$ cat src/rtl/bcd_entry_ctrl_if.sv
// Board-side bundle for the BCD temperature entry controller: key/switch inputs
// and the four decoder codes plus entry status going out.
interface bcd_entry_ctrl_if;
    logic       key_n;
    logic [3:0] sw_digit;
    logic       sw_sign;
    logic [3:0] digit0;
    logic [3:0] digit1;
    logic [3:0] digit2;
    logic [3:0] sign;
    logic [1:0] active_idx;
    logic       entry_done;
    logic       entry_err;

    modport master (
        output key_n, sw_digit, sw_sign,
        input  digit0, digit1, digit2, sign, active_idx, entry_done, entry_err
    );

    modport slave (
        input  key_n, sw_digit, sw_sign,
        output digit0, digit1, digit2, sign, active_idx, entry_done, entry_err
    );
endinterface

$ cat src/rtl/bcd_entry_ctrl.sv
// Three-digit signed BCD entry from one debounced pushbutton and a switch bank,
// driving blanking/minus-aware seven-segment decoder codes.
module bcd_entry_ctrl #(
    parameter int DEBOUNCE_CYCLES = 1000000,
    parameter int BLINK_CYCLES    = 12500000
) (
    input  logic            clk,
    input  logic            rst,
    bcd_entry_ctrl_if.slave bus
);

    localparam int DW = (DEBOUNCE_CYCLES > 2) ? $clog2(DEBOUNCE_CYCLES) : 1;
    localparam int BW = (BLINK_CYCLES > 2) ? $clog2(BLINK_CYCLES) : 1;
    localparam logic [DW-1:0] DEB_LAST   = DW'(DEBOUNCE_CYCLES - 1);
    localparam logic [BW-1:0] BLINK_LAST = BW'(BLINK_CYCLES - 1);
    localparam logic [3:0] CODE_OFF = 4'hA;
    localparam logic [3:0] CODE_NEG = 4'hB;

    typedef enum logic [1:0] {
        ST_T    = 2'd0,
        ST_U    = 2'd1,
        ST_D    = 2'd2,
        ST_DONE = 2'd3
    } state_t;

    logic          s1_q, s2_q;
    logic          deb_q, deb_d, deb_prev_q;
    logic [DW-1:0] deb_cnt_q, deb_cnt_d;
    logic          press_evt;

    state_t        state_q, state_d;
    logic [3:0]    dig0_q, dig0_d, dig1_q, dig1_d, dig2_q, dig2_d;
    logic          neg_q, neg_d;
    logic          err_d;
    logic          accept;
    logic          digit_ok;

    logic [BW-1:0] blink_cnt_q, blink_cnt_d;
    logic          blink_vis_q, blink_vis_d;

    logic [3:0]    echo, active_code;
    logic [3:0]    digit0_q, digit0_d, digit1_q, digit1_d, digit2_q, digit2_d;
    logic [3:0]    sign_q, sign_d;
    logic [1:0]    idx_q, idx_d;
    logic          done_q, done_d;
    logic          err_q;

    assign digit_ok  = (bus.sw_digit <= 4'd9);
    assign press_evt = deb_prev_q & ~deb_q;

    // The debounced level only flips after s2 has disagreed with it for a full window.
    always_comb begin
        deb_d     = deb_q;
        deb_cnt_d = '0;
        if (s2_q != deb_q) begin
            if (deb_cnt_q == DEB_LAST) begin
                deb_d     = s2_q;
                deb_cnt_d = '0;
            end else begin
                deb_cnt_d = deb_cnt_q + DW'(1);
            end
        end
    end

    always_ff @(posedge clk or negedge rst) begin
        if (!rst) begin
            s1_q       <= 1'b1;
            s2_q       <= 1'b1;
            deb_q      <= 1'b1;
            deb_prev_q <= 1'b1;
            deb_cnt_q  <= '0;
        end else begin
            s1_q       <= bus.key_n;
            s2_q       <= s1_q;
            deb_q      <= deb_d;
            deb_prev_q <= deb_q;
            deb_cnt_q  <= deb_cnt_d;
        end
    end

    always_comb begin
        state_d = state_q;
        dig0_d  = dig0_q;
        dig1_d  = dig1_q;
        dig2_d  = dig2_q;
        neg_d   = neg_q;
        err_d   = 1'b0;
        accept  = 1'b0;
        if (press_evt) begin
            case (state_q)
                ST_T: begin
                    if (digit_ok) begin
                        dig0_d  = bus.sw_digit;
                        state_d = ST_U;
                        accept  = 1'b1;
                    end else begin
                        err_d = 1'b1;
                    end
                end
                ST_U: begin
                    if (digit_ok) begin
                        dig1_d  = bus.sw_digit;
                        state_d = ST_D;
                        accept  = 1'b1;
                    end else begin
                        err_d = 1'b1;
                    end
                end
                ST_D: begin
                    if (digit_ok) begin
                        dig2_d  = bus.sw_digit;
                        neg_d   = bus.sw_sign;
                        state_d = ST_DONE;
                        accept  = 1'b1;
                    end else begin
                        err_d = 1'b1;
                    end
                end
                default: begin
                    dig0_d  = 4'd0;
                    dig1_d  = 4'd0;
                    dig2_d  = 4'd0;
                    state_d = ST_T;
                    accept  = 1'b1;
                end
            endcase
        end
    end

    // Every accepted press restarts the blink so the new active digit is seen at once.
    always_comb begin
        blink_cnt_d = blink_cnt_q + BW'(1);
        blink_vis_d = blink_vis_q;
        if (accept) begin
            blink_cnt_d = '0;
            blink_vis_d = 1'b1;
        end else if (blink_cnt_q == BLINK_LAST) begin
            blink_cnt_d = '0;
            blink_vis_d = ~blink_vis_q;
        end
    end

    always_comb begin
        echo        = digit_ok ? bus.sw_digit : CODE_OFF;
        active_code = blink_vis_q ? echo : CODE_OFF;
        digit0_d    = 4'd0;
        digit1_d    = 4'd0;
        digit2_d    = 4'd0;
        case (state_q)
            ST_T: begin
                digit0_d = active_code;
            end
            ST_U: begin
                digit0_d = dig0_q;
                digit1_d = active_code;
            end
            ST_D: begin
                digit0_d = dig0_q;
                digit1_d = dig1_q;
                digit2_d = active_code;
            end
            default: begin
                digit0_d = dig0_q;
                digit1_d = dig1_q;
                digit2_d = dig2_q;
            end
        endcase
        if (state_q == ST_DONE) begin
            sign_d = neg_q ? CODE_NEG : CODE_OFF;
        end else begin
            sign_d = bus.sw_sign ? CODE_NEG : CODE_OFF;
        end
        idx_d  = state_q;
        done_d = (state_q == ST_DONE);
    end

    always_ff @(posedge clk or negedge rst) begin
        if (!rst) begin
            state_q     <= ST_T;
            dig0_q      <= 4'd0;
            dig1_q      <= 4'd0;
            dig2_q      <= 4'd0;
            neg_q       <= 1'b0;
            err_q       <= 1'b0;
            blink_cnt_q <= '0;
            blink_vis_q <= 1'b1;
            digit0_q    <= 4'd0;
            digit1_q    <= 4'd0;
            digit2_q    <= 4'd0;
            sign_q      <= CODE_OFF;
            idx_q       <= 2'd0;
            done_q      <= 1'b0;
        end else begin
            state_q     <= state_d;
            dig0_q      <= dig0_d;
            dig1_q      <= dig1_d;
            dig2_q      <= dig2_d;
            neg_q       <= neg_d;
            err_q       <= err_d;
            blink_cnt_q <= blink_cnt_d;
            blink_vis_q <= blink_vis_d;
            digit0_q    <= digit0_d;
            digit1_q    <= digit1_d;
            digit2_q    <= digit2_d;
            sign_q      <= sign_d;
            idx_q       <= idx_d;
            done_q      <= done_d;
        end
    end

    assign bus.digit0     = digit0_q;
    assign bus.digit1     = digit1_q;
    assign bus.digit2     = digit2_q;
    assign bus.sign       = sign_q;
    assign bus.active_idx = idx_q;
    assign bus.entry_done = done_q;
    assign bus.entry_err  = err_q;

endmodule
$ cat src/flat_wrapper.sv
// flat-port wrapper written by rule: the top's interface ports become plain ports
module bcd_entry_ctrl_flat 
#(
    parameter int DEBOUNCE_CYCLES = 1000000,
    parameter int BLINK_CYCLES    = 12500000
)
  (clk, rst, bus_key_n, bus_sw_digit, bus_sw_sign, bus_digit0, bus_digit1, bus_digit2, bus_sign, bus_active_idx, bus_entry_done, bus_entry_err);
  bcd_entry_ctrl_if bus_i ();
  input  logic clk;
  input  logic rst;
  input wire logic [$bits(bus_i.key_n)-1:0] bus_key_n;
  input wire logic [$bits(bus_i.sw_digit)-1:0] bus_sw_digit;
  input wire logic [$bits(bus_i.sw_sign)-1:0] bus_sw_sign;
  output wire logic [$bits(bus_i.digit0)-1:0] bus_digit0;
  output wire logic [$bits(bus_i.digit1)-1:0] bus_digit1;
  output wire logic [$bits(bus_i.digit2)-1:0] bus_digit2;
  output wire logic [$bits(bus_i.sign)-1:0] bus_sign;
  output wire logic [$bits(bus_i.active_idx)-1:0] bus_active_idx;
  output wire logic [$bits(bus_i.entry_done)-1:0] bus_entry_done;
  output wire logic [$bits(bus_i.entry_err)-1:0] bus_entry_err;
  assign bus_i.key_n = bus_key_n;
  assign bus_i.sw_digit = bus_sw_digit;
  assign bus_i.sw_sign = bus_sw_sign;
  assign bus_digit0 = bus_i.digit0;
  assign bus_digit1 = bus_i.digit1;
  assign bus_digit2 = bus_i.digit2;
  assign bus_sign = bus_i.sign;
  assign bus_active_idx = bus_i.active_idx;
  assign bus_entry_done = bus_i.entry_done;
  assign bus_entry_err = bus_i.entry_err;
  bcd_entry_ctrl #(.DEBOUNCE_CYCLES(DEBOUNCE_CYCLES), .BLINK_CYCLES(BLINK_CYCLES)) u_core (.clk(clk), .rst(rst), .bus(bus_i));
endmodule
$ cat config.mk
export PLATFORM = asap7
export DESIGN_NAME = bcd_entry_ctrl_flat
export DESIGN_NICKNAME = d
export VERILOG_FILES = /design/src/rtl/bcd_entry_ctrl_if.sv /design/src/rtl/bcd_entry_ctrl.sv /design/src/flat_wrapper.sv
export SDC_FILE = /design/constraint.sdc
export NUM_CORES = 1
export LEC_CHECK = 0
export BUFFER_PORTS_ARGS = -buffer_cell BUFx3_ASAP7_75t_R
export CAP_MARGIN = 5
export CELL_PAD_IN_SITES_DETAIL_PLACEMENT = 1
export CELL_PAD_IN_SITES_GLOBAL_PLACEMENT = 2
export CORE_UTILIZATION = 35
export CORNER = BC
export CTS_CLUSTER_DIAMETER = 15
export DETAILED_ROUTE_END_ITERATION = 10
export PLACE_DENSITY_LB_ADDON = 0.08
export SLEW_MARGIN = 10
export SYNTH_ARGS = -nofsm -noshare
export SYNTH_HDL_FRONTEND = slang
export SYNTH_SLANG_ARGS = --single-unit
export TNS_END_PERCENT = 100
$ cat constraint.sdc
# times in ps, capacitances in fF
create_clock -name clk -period 215 [get_ports clk]
set_input_delay 32.25 -clock clk [delete_from_list [all_inputs] [get_ports clk]]
set_output_delay 32.25 -clock clk [all_outputs]
set_load 1 [all_outputs]
After elaboration in Yosys (flattened, before gate mapping) --
Index checks and enable logic that the tools add are counted.
Cells by class: bitwise gates (word level) 6, magnitude comparators 1, mux-type cells 28, equal/unequal tests 9, reduce and logical (&&, ||, !) cells 12, $add $sub $neg 2
Operators with widths (number):
- 24-bit 2-to-1 mux | 2
- 20-bit 2-to-1 mux | 2
- 4-bit one-hot mux with 2 select lines | 5
- 24-bit by 1-bit adder with 24-bit output (second input constant) | 1
- 24-bit equality test (second input constant) | 1
- 20-bit by 1-bit adder with 20-bit output (second input constant) | 1
- 20-bit equality test (second input constant) | 1
- 4-bit 2-to-1 mux | 5
- 3-bit AND reduction | 4
- 1-bit 2-to-1 mux | 10
- 2-bit 2-to-1 mux | 3
- 2-bit by 1-bit inequality test with 1-bit output (second input constant) | 3
- 2-bit one-hot mux with 3 select lines | 1
- 2-bit OR reduction | 3
- 1-bit inverter | 5
- 2-bit equality test (second input constant) | 2
- 4-bit <= comparator (second input constant) | 1
- 4-bit AND reduction | 1
- 3-bit OR reduction | 1
- 2-bit by 1-bit equality test with 1-bit output (second input constant) | 1
- 2-bit zero test | 1
- 2-bit AND reduction | 1
- 2-bit nonzero test | 1
- 1-bit bitwise AND | 1
- 1-bit inequality test | 1
Storage, ports and cells: logic and storage cells 77, bits of input ports 8, register bits after elaboration 84, output and inout port bits 20

Logic depth before layout (Yosys ltp) --
Gate-level depths: netlist of run 1.
depth in word-level cells 5, mapped depth 6, mapped depth without buffers 4

Worst setup path before layout of run 1 --
OpenSTA, ideal clock, no wires.
kind reg-to-reg, start point register u_core.blink_cnt_q[0], end point register u_core.blink_cnt_q[18], setup slack 16.2 ps, cell stages (with the launch flop) 6, arrival time 183.9 ps, period minus slack after synthesis 198.8 ps, path buffers 1, data required time 200.1 ps, setup time 14.9 ps, cell sequence DFFASRHQNx1 > OR5x1 > OR5x1 > BUFx6f > OAI21x1 > AND4x2
On the way: longest elaborated chain between the ends 3, elaborated cells between the ends (all ways) 4, classes of those cells add/sub (1); eq/ne (1); mux (2)
RTL lines:
- start: declaration | RTL line bcd_entry_ctrl.sv:38 | logic [BW-1:0] blink_cnt_q, blink_cnt_d;
- start signal: assignment | RTL line bcd_entry_ctrl.sv:200 | blink_cnt_q <= blink_cnt_d;
- 24-bit by 1-bit adder with 24-bit output / 24-bit equality test (equally long branches) | RTL line bcd_entry_ctrl.sv:132, bcd_entry_ctrl.sv:137
- 24-bit 2-to-1 mux * | RTL line bcd_entry_ctrl.sv:137 | end else if (blink_cnt_q == BLINK_LAST) begin
- 24-bit 2-to-1 mux * | RTL line bcd_entry_ctrl.sv:134 | if (accept) begin
- via u_core.blink_cnt_d[18] | RTL line bcd_entry_ctrl.sv:38
The timed path passes the listed nets; every way through them passes the cells marked *. A chain may end at the register's enable or synchronous reset.

Final worst setup path of run 1 --
start point register u_core.blink_cnt_q[3], end point register u_core.blink_cnt_q[13]
Same word-level chain as after synthesis.

==> flow_summary.toml, run 1 <==
[status]
status = "finished, final reports clean"

[floorplanning]
fp.dieArea_um2 = 225
rows = 47
fp.dieH_um = 15.0
start_util_pct = 36.0
die_w_um = 15.0
coreArea_um2 = 164
io_pins = 28

[cells_and_area]
drive_gt1_share_pct = 25.1
areaGrowthSynthToFinish_pct = 19.9
fin_area_um2 = 71.0
nets = 528
final_cells = 619
antenna_cells = 0
postLayoutCoreUtil_pct = 43.2

[routing]
final_antenna_net_count = 0
drc = 0
dr.pass1.iters = 3
wl_per_cell_um = 1.85
top_layer_used = "M5"
dr_wl_m3_um = 559
drtIter0Drc = 80
vias = 3970
wl_m2_um = 507
routed_wl_um = 1140
via_per_inst = 6.41
route.m4.wl_um = 54

[hold_path]
hold_depth = 2
hold_path_end = "u_core.dig2_q[3]"
min_from = "bus_sw_digit[3]"
worstHoldPathType = "input pin to register"

[grt]
grt_max_degree = 30
grt_pass1_wl_um = 1860
grt_pass1_vias = 3729
grt_util_all_layers_pct = 6.40
grt-ovfl-total = 0

[worst_setup_path]
crit_path_end_kind = "register"
crit_family = "simple AND/OR/NAND/NOR gates"
crit_buf_inv = 1
worstReg2RegEnd = "u_core.blink_cnt_q[13]"
worstPathRequired_ps = 249
reg2reg_slack_ps = 14
crit_type = "register to register"
cp_max_fo = 7
cp_slowest_stage_delay_ps = 48
r2r-start = "u_core.blink_cnt_q[3]"
cp_data_arrival_time_ps = 235
reg2regPathDepth = 5
crit_chain = "OR5x1 > BUFx3 > OR4x1 > XOR2x2 > AND3x1"
worst_path_max_delay_cell = "DFFASRHQNx1"
start_kind = "register"

[sta]
hold_viol_final = 0
max_slew.worst_pin.slew_ps = 75.2
period_share_pct = 93.4
setup_viol_count_final = 0
slew_headroom_pct = 76.5
fin_skew_ps = 2.70
rsz0062_at_grt = "false"
fin_setup_tns_ps = 0
fmax_ghz = 4.98
finalMaxSlewViolations = 0
finalCriticalPeriod_ps = 201

[synth]
ys.flop_type = "DFFASRHQNx1"
synth_seq_cells = 81
avgSynthCellArea_um2 = 0.153
synth_cell_types = 33
ys_seq_area_share_pct = 51.8
synth_area_um2 = 59.2
synthTopCellsByArea = "DFFASRHQNx1 52%, OAI21x1 3.9%, NAND2x1 3.8%"
netlist_instances = 387
yosysTopAreaCellShare_pct = 51.8
ys_async_sr_fraction_pct = 100
synth_top_area_cell = "DFFASRHQNx1"
synth.yosys.warnings = 1

[cts]
cts-buffers-inserted = 9
cts_max_level = 3
cts_setup_buffers = 0
postCtsResizedCells = 0
cts_tree = "done"
ctsHoldBuffers = 5
clock_sinks = 81
cts_max_path_buffers = 2
cts-root-buf = "BUFx4"
clk-insertion-delay-late_ps = 47
path_clk_slew_ps = 18

[placed_design]
placed_area_um2 = 68.7
portBuffers = 24
hpwl_um = 820
place_inst = 597
gp_congestion = 0.539

[run]
drv_cap = 0

[pwr]
peakVddDrop_mv = 3.74
p_per_area_nw_per_um2 = 11000
p_leak_nw = 34.1
==> cell families (layout without fill, tap and decap cells) <==
kind of cell | after synthesis | after routing | synth area share [%]
buffers and inverters | 67 | 123 | 6.20
other | 2 | 84 | 0.148
flip-flops | 81 | 81 | 51.8
AO/OA/AOI/OAI | 69 | 69 | 13.9
AND/OR/NAND/NOR | 161 | 161 | 26.0
XOR/XNOR | 7 | 7 | 1.90
==> through the flow <==
step	power, mW	hold slack, ps	setup slack (ps)
after floorplan	0.367	6.46	16.2
after global placement	0.390	31.1	18.3
after detailed placement	0.390	31.2	17.3
after CTS	0.792	0.884	13.1
after global routing	0.814	0.487	6.24
final	0.781	3.79	14.1
==> cell type report <==
type / count / area [µm²]
fill: 1029 / 93.5
sequential: 81 / 30.7
multi-input combinational: 237 / 24.8
timing repair buffer: 59 / 5.13
tie: 84 / 3.67
tap: 94 / 2.74
inverter: 48 / 2.10
clock buffer: 13 / 1.63
clock inverter: 3 / 0.248
==> report_power, final <==
| group | total (mW) | internal, mW | switching, mW | leakage, nW |
|---|---|---|---|---|
| combinational | 0.0543 | 0.0158 | 0.0385 | 24.3 |
| clock | 0.398 | 0.198 | 0.200 | 1.52 |
| sequential | 0.328 | 0.326 | 0.00181 | 8.29 |
| total | 0.781 | 0.540 | 0.241 | 34.1 |
==> cells in the mapped netlist (6+ instances only) <==
cell	count
OAI21x1	20
OR2x2	13
NAND2x1	26
AND4x1	8
OA211x2	6
INVx1	48
OR3x1	24
BUFx2	12
AND2x2	7
OA21x2	9
OR5x1	10
AND3x1	25
AND5x1	7
AND4x2	7
AO21x1	16
OR4x1	17
DFFASRHQNx1	81
NOR2x1	12
==> layout by cell type (no fill, tap or decap), drive strengths merged <==
master	synthesis	layout
OAI22	2	2
TIELO	1	1
AND5	7	7
AOI21	4	4
AND4	15	15
AND2	7	7
OA31	1	1
XOR2	5	5
DFFASRHQN	81	81
INV	48	51
OA21	9	9
OR4	17	17
AND3	25	25
OR5	10	10
AO32	2	2
NOR3	3	3
OR2	13	13
NOR2	12	12
OAI21	20	20
TIEHI	1	83
OA211	6	6
NAND2	26	26
AO22	4	4
AO31	5	5
OR3	26	26
BUF	19	72
XNOR2	2	2
AO21	16	16
==> per-layer routing <==
layer	vias to the layer above	global-route usage, %
M1	1537	-
M2	2303	15.7
M3	110	12.3
M4	20	1.46
M5	0	2.03
M6	0	0
M7	-	0
==> registers in the layout (all words and copies together), names as in the netlist, 4 cells and up <==
register            flops
u_core.bus.digit0       4
u_core.bus.digit2       4
u_core.blink_cnt_q     24
u_core.dig2_q           4
u_core.dig0_q           4
u_core.deb_cnt_q       20
u_core.dig1_q           4
u_core.bus.digit1       4
==> how the worst max path moves through the flow <==
stage	start	end	depth (start not counted)
5_1_grt	u_core.blink_cnt_q[3]	u_core.blink_cnt_q[13]	5
4_1_cts	u_core.blink_cnt_q[3]	u_core.blink_cnt_q[13]	5
2_1_floorplan	u_core.blink_cnt_q[0]	u_core.blink_cnt_q[18]	5
3_3_place_gp	u_core.blink_cnt_q[3]	u_core.blink_cnt_q[13]	5
6_report	u_core.blink_cnt_q[3]	u_core.blink_cnt_q[13]	5
3_5_place_dp	u_core.blink_cnt_q[3]	u_core.blink_cnt_q[13]	5
Power figures use the tool's default switching activity.
==> run 2: changes to the inputs <==
CELL_PAD_IN_SITES_DETAIL_PLACEMENT = not set   (was 1)
CELL_PAD_IN_SITES_GLOBAL_PLACEMENT = not set   (was 2)
==> run 2 against run 1 <==
Effect of this change: non-clock buffer count decreased by 1; sequential share of layout area increased by 0.21 points; fmax decreased by 0.87%; power decreased by 5.2%; flip-flop and latch count unchanged; highest routed layer unchanged.
==> flow_summary.toml, run 2 (synthesis results as in run 1) <==
[status]
status = "finished, final reports clean"

[placed_design]
place_ws_ps = 16.7
placed_area_um2 = 68.5
gp_congestion = 0.527
portBuffers = 24
place_inst = 595
hpwl_um = 783

[sta]
finalMaxSlewViolations = 0
hold_viol_final = 0
fin_setup_tns_ps = 0
fmax_ghz = 4.93
slew_headroom_pct = 63.1
fin_skew_ps = 4.28
timing.final.ws_setup_ps = 12.3
finalCriticalPeriod_ps = 203
rsz0062_at_grt = "false"
max_slew.worst_pin.slew_ps = 118
period_share_pct = 94.3
setup_viol_count_final = 0
fin_hold_ws_ps = 3.88

[cells_and_area]
nets = 527
final_cells = 618
areaGrowthSynthToFinish_pct = 19.3
drive_gt1_share_pct = 25.0
largest_reg_flops = 24
final_common_cell = "TIEHIx1"
reg.largest.list = "u_core.blink_cnt_q x24, u_core.deb_cnt_q x20"
n_fill_cell = 858
postLayoutCoreUtil_pct = 43.0
regMostFlops = "u_core.blink_cnt_q"
fin_area_um2 = 70.7
final_cell_mix = "83 x TIEHIx1, 81 x DFFASRHQNx1, 50 x BUFx3"
antenna_cells = 0

[run]
drv_cap = 0

[floorplanning]
rows = 47
die_w_um = 15.0
start_util_pct = 36.0
fp.dieH_um = 15.0
io_pins = 28
coreArea_um2 = 164
fp.dieArea_um2 = 225

[cts]
cts_max_level = 3
cts_max_path_buffers = 2
cts-root-buf = "BUFx4"
cts_tree = "done"
postCtsResizedCells = 0
cts-buffers-inserted = 9
path_clk_slew_ps = 19
clk-insertion-delay-late_ps = 49
clock_sinks = 81

[worst_setup_path]
worstPathRequired_ps = 259
crit_type = "register to register"
cp_max_fo = 15
crit_path_end_kind = "register"
cp_data_arrival_time_ps = 247
startpoint = "u_core.blink_cnt_q[3]"
start_kind = "register"
r2r-start = "u_core.blink_cnt_q[3]"

[routing]
wl_per_cell_um = 1.80
final_antenna_net_count = 0
routed_wl_um = 1110
dr_wl_m3_um = 559
route.m4.wl_um = 58
drc = 0
dr.pass1.iters = 3
wl_m2_um = 463
vias = 4090
drtIter0Drc = 63
via_per_inst = 6.62
top_layer_used = "M5"

[grt]
grt_pass1_vias = 3821
grt_max_degree = 41
grt_pass1_wl_um = 1850
grt_util_all_layers_pct = 6.35
grt-ovfl-total = 0

[hold_path]
worstHoldPathType = "input pin to asynchronous set/reset pin"

[pwr]
p_leak_nw = 33.7
peakVddDrop_mv = 3.17
p_total_mw = 0.740
p_per_area_nw_per_um2 = 10500
## run 2: cell types whose count changed in the layout (fill, tap and decap cells not counted), sizes merged
cell | before | now
BUF | 72 | 69
INV | 51 | 53
## run 2: cell type report
cell class / instances / area (µm²) / area share, %
flip-flops and latches: 81 / 30.7 / 43.5
multi-input cells: 237 / 24.8 / 35.1
repair buffers: 58 / 5.03 / 7.12
tie cells: 84 / 3.67 / 5.20
well taps: 94 / 2.74 / 3.88
inverters: 48 / 2.10 / 2.97
clock buffers: 11 / 1.17 / 1.65
clock inverters: 5 / 0.467 / 0.660
## run 2: repair_timing
action                                 in CTS  in global routing
hold buffers                                6                  1
endpoints found under the hold margin      13                  1
setup buffers                               0                  0
## run 2: path summary, 6_finish.rpt
check,endpoint,slack (ps),cells past startpoint
min in group clk,u_core.s1_q,4,3
max in group asynchronous,u_core.blink_cnt_q[6],149,3
setup reg to reg,u_core.blink_cnt_q[18],12,5
hold reg to reg,u_core.s2_q,31,1
hold / removal,u_core.blink_cnt_q[18],4,2
setup / recovery,u_core.blink_cnt_q[18],12,5
## run 2: worst max-delay path, cell delays in order, from the launching register on
cell         delay [ps]
DFFASRHQNx1          49
OR5x1                40
BUFx3                22
OR3x1                24
OR3x2                40
AND4x2               21
## run 2: report_power, final
group	internal (mW)	leakage, nW	total [mW]	switching (mW)
clock network	0.144	1.24	0.358	0.214
logic	0.0156	24.2	0.0543	0.0386
registers	0.326	8.29	0.328	0.00174
## run 2: metal layers
| metal | GRT usage, % | up-vias |
|---|---|---|
| M1 | - | 1535 |
| M2 | 14.5 | 2382 |
| M3 | 12.7 | 148 |
| M4 | 1.72 | 25 |
| M5 | 2.19 | 0 |
| M6 | 0 | 0 |
| M7 | 0 | - |
==> run 3: changes to the inputs <==
==> constraint.sdc (replaced) <==
# times in ps, capacitances in fF
create_clock -name clk -period 215 [get_ports clk]
set_input_delay 10.75 -clock clk [delete_from_list [all_inputs] [get_ports clk]]
set_output_delay 10.75 -clock clk [all_outputs]
set_load 1 [all_outputs]
==> run 3 against run 2 <==
Effect of this change: utilization increased by 0.66 points; largest cell class unchanged; clock skew shrank 1.3 ps; count of clock-buffer cells in the layout grew 1; global-route usage fell by 0.061 points; sequential power is essentially flat; die area stayed put; critical path depth is the same; power grew 2.6%; flip-flop and latch count stayed put.
==> flow_summary.toml, run 3 (synthesis results as in run 1) <==
[cells_and_area]
regMostFlops = "u_core.blink_cnt_q"
areaGrowthSynthToFinish_pct = 21.1
largest_reg_flops = 24
antenna_cells = 0
fin_area_um2 = 71.7
reg.largest.list = "u_core.blink_cnt_q x24, u_core.deb_cnt_q x20"
drive_gt1_share_pct = 26.8
nets = 540
final_cell_mix = "83 x TIEHIx1, 81 x DFFASRHQNx1, 50 x BUFx3"
final_common_cell = "TIEHIx1"

[sta]
slew_headroom_pct = 64.1
finalMaxSlewViolations = 0
fin_hold_ws_ps = 1.84
hold_viol_final = 0
period_share_pct = 93.9
setup_viol_count_final = 0
rsz0062_at_grt = "false"
fin_setup_tns_ps = 0
fmax_ghz = 4.95
max_slew.worst_pin.slew_ps = 115
fin_skew_ps = 3.01
finalCriticalPeriod_ps = 202

[run]
drv_cap = 0

[floorplanning]
io_pins = 28
rows = 47
start_util_pct = 36.0
fp.dieH_um = 15.0
fp.dieArea_um2 = 225
die_w_um = 15.0
coreArea_um2 = 164

[cts]
clk-insertion-delay-late_ps = 48
cts_max_level = 3
cts_tree = "done"
cts_setup_buffers = 0
path_clk_slew_ps = 19
ctsHoldBuffers = 19
cts-root-buf = "BUFx4"
cts_max_path_buffers = 2
clock_sinks = 81
postCtsResizedCells = 0
cts-buffers-inserted = 9

[grt]
grt_pass1_wl_um = 1850
grt-ovfl-total = 0
grt_util_all_layers_pct = 6.29
grt_max_degree = 32
grt_pass1_vias = 3842

[routing]
drc = 0
vias = 4053
via_per_inst = 6.42
routed_wl_um = 1110
dr.pass1.iters = 3
final_antenna_net_count = 0
wl_per_cell_um = 1.76
drtIter0Drc = 107

[status]
status = "finished, final reports clean"

[worst_setup_path]
crit_path_end_kind = "register"
crit_type = "register to register"
start_kind = "register"
worstPathRequired_ps = 260
cp_data_arrival_time_ps = 247
cp_max_fo = 15

[placed_design]
gp_congestion = 0.523
portBuffers = 24
hpwl_um = 775
placed_area_um2 = 68.7

[pwr]
peakVddDrop_mv = 3.72
p_per_area_nw_per_um2 = 10600
p_leak_nw = 34.6

[hold_path]
worstHoldPathType = "input pin to register"
[run 3: cell types whose count changed in the layout (fill, tap and decap cells not counted)]
cell and delta:
BUFx12 +1, BUFx2 +12, BUFx6f +1, INVx3 +2, INVx5 -3
[run 3: final timing paths]
kind	start	slack, ps	cells past startpoint	to
setup / recovery	u_core.blink_cnt_q[3]	13	5	u_core.blink_cnt_q[16]
hold / removal	bus_sw_digit[0]	2	5	u_core.bus.digit1[0]
setup reg to reg	u_core.blink_cnt_q[3]	13	5	u_core.blink_cnt_q[16]
hold reg to reg	u_core.s1_q	31	1	u_core.s2_q
max in group asynchronous	rst	138	5	u_core.dig2_q[1]
min in group asynchronous	rst	2	4	u_core.blink_cnt_q[7]
[run 3: power breakdown]
part | leakage, nW | internal (mW) | switching [mW] | total, mW
registers | 8.29 | 0.326 | 0.00174 | 0.328
logic | 25.0 | 0.0189 | 0.0395 | 0.0585
clock network | 1.32 | 0.168 | 0.205 | 0.373
total | 34.6 | 0.513 | 0.246 | 0.759
[run 3: per-stage QoR]
stage | power [mW] | setup WS [ps] | utilization [%] | cells
floorplan | 0.367 | 16.2 | - | 469
global placement | 0.390 | 17.2 | 41.7 | 596
detailed placement | 0.390 | 16.3 | 41.7 | 596
CTS | 0.767 | 13.6 | 43.6 | 631
global route | 0.787 | 6.49 | 43.6 | 631
finish | 0.759 | 13.0 | 43.6 | 631
[run 3: cell type report]
cell class | count | area (µm²)
fill | 891 | 92.7
sequential | 81 | 30.7
multi-input combinational | 237 | 24.8
timing repair buffer | 71 | 6.05
tie | 84 | 3.67
tap | 94 | 2.74
inverter | 48 | 2.10
clock buffer | 12 | 1.40
clock inverter | 4 | 0.306
[run 3: layer usage]
metal / wire (µm) / share of wire (%) / vias up / GRT usage (%)
M2: 469 / 42 / 2339 / 14.6
M3: 560 / 50 / 128 / 12.5
M7: 0 / 0 / - / 0
M5: 23 / 2.1 / 0 / 1.81
M1: - / - / 1561 / -
M6: 0 / 0 / 0 / 0
M4: 57 / 5.1 / 25 / 1.90
[run 3: worst max-delay path, cell delays in order, from the launching register on]
cell         delay [ps]
DFFASRHQNx1          49
OR5x1                40
BUFx3                22
OR3x1                24
OR3x2                40
AND4x2               21
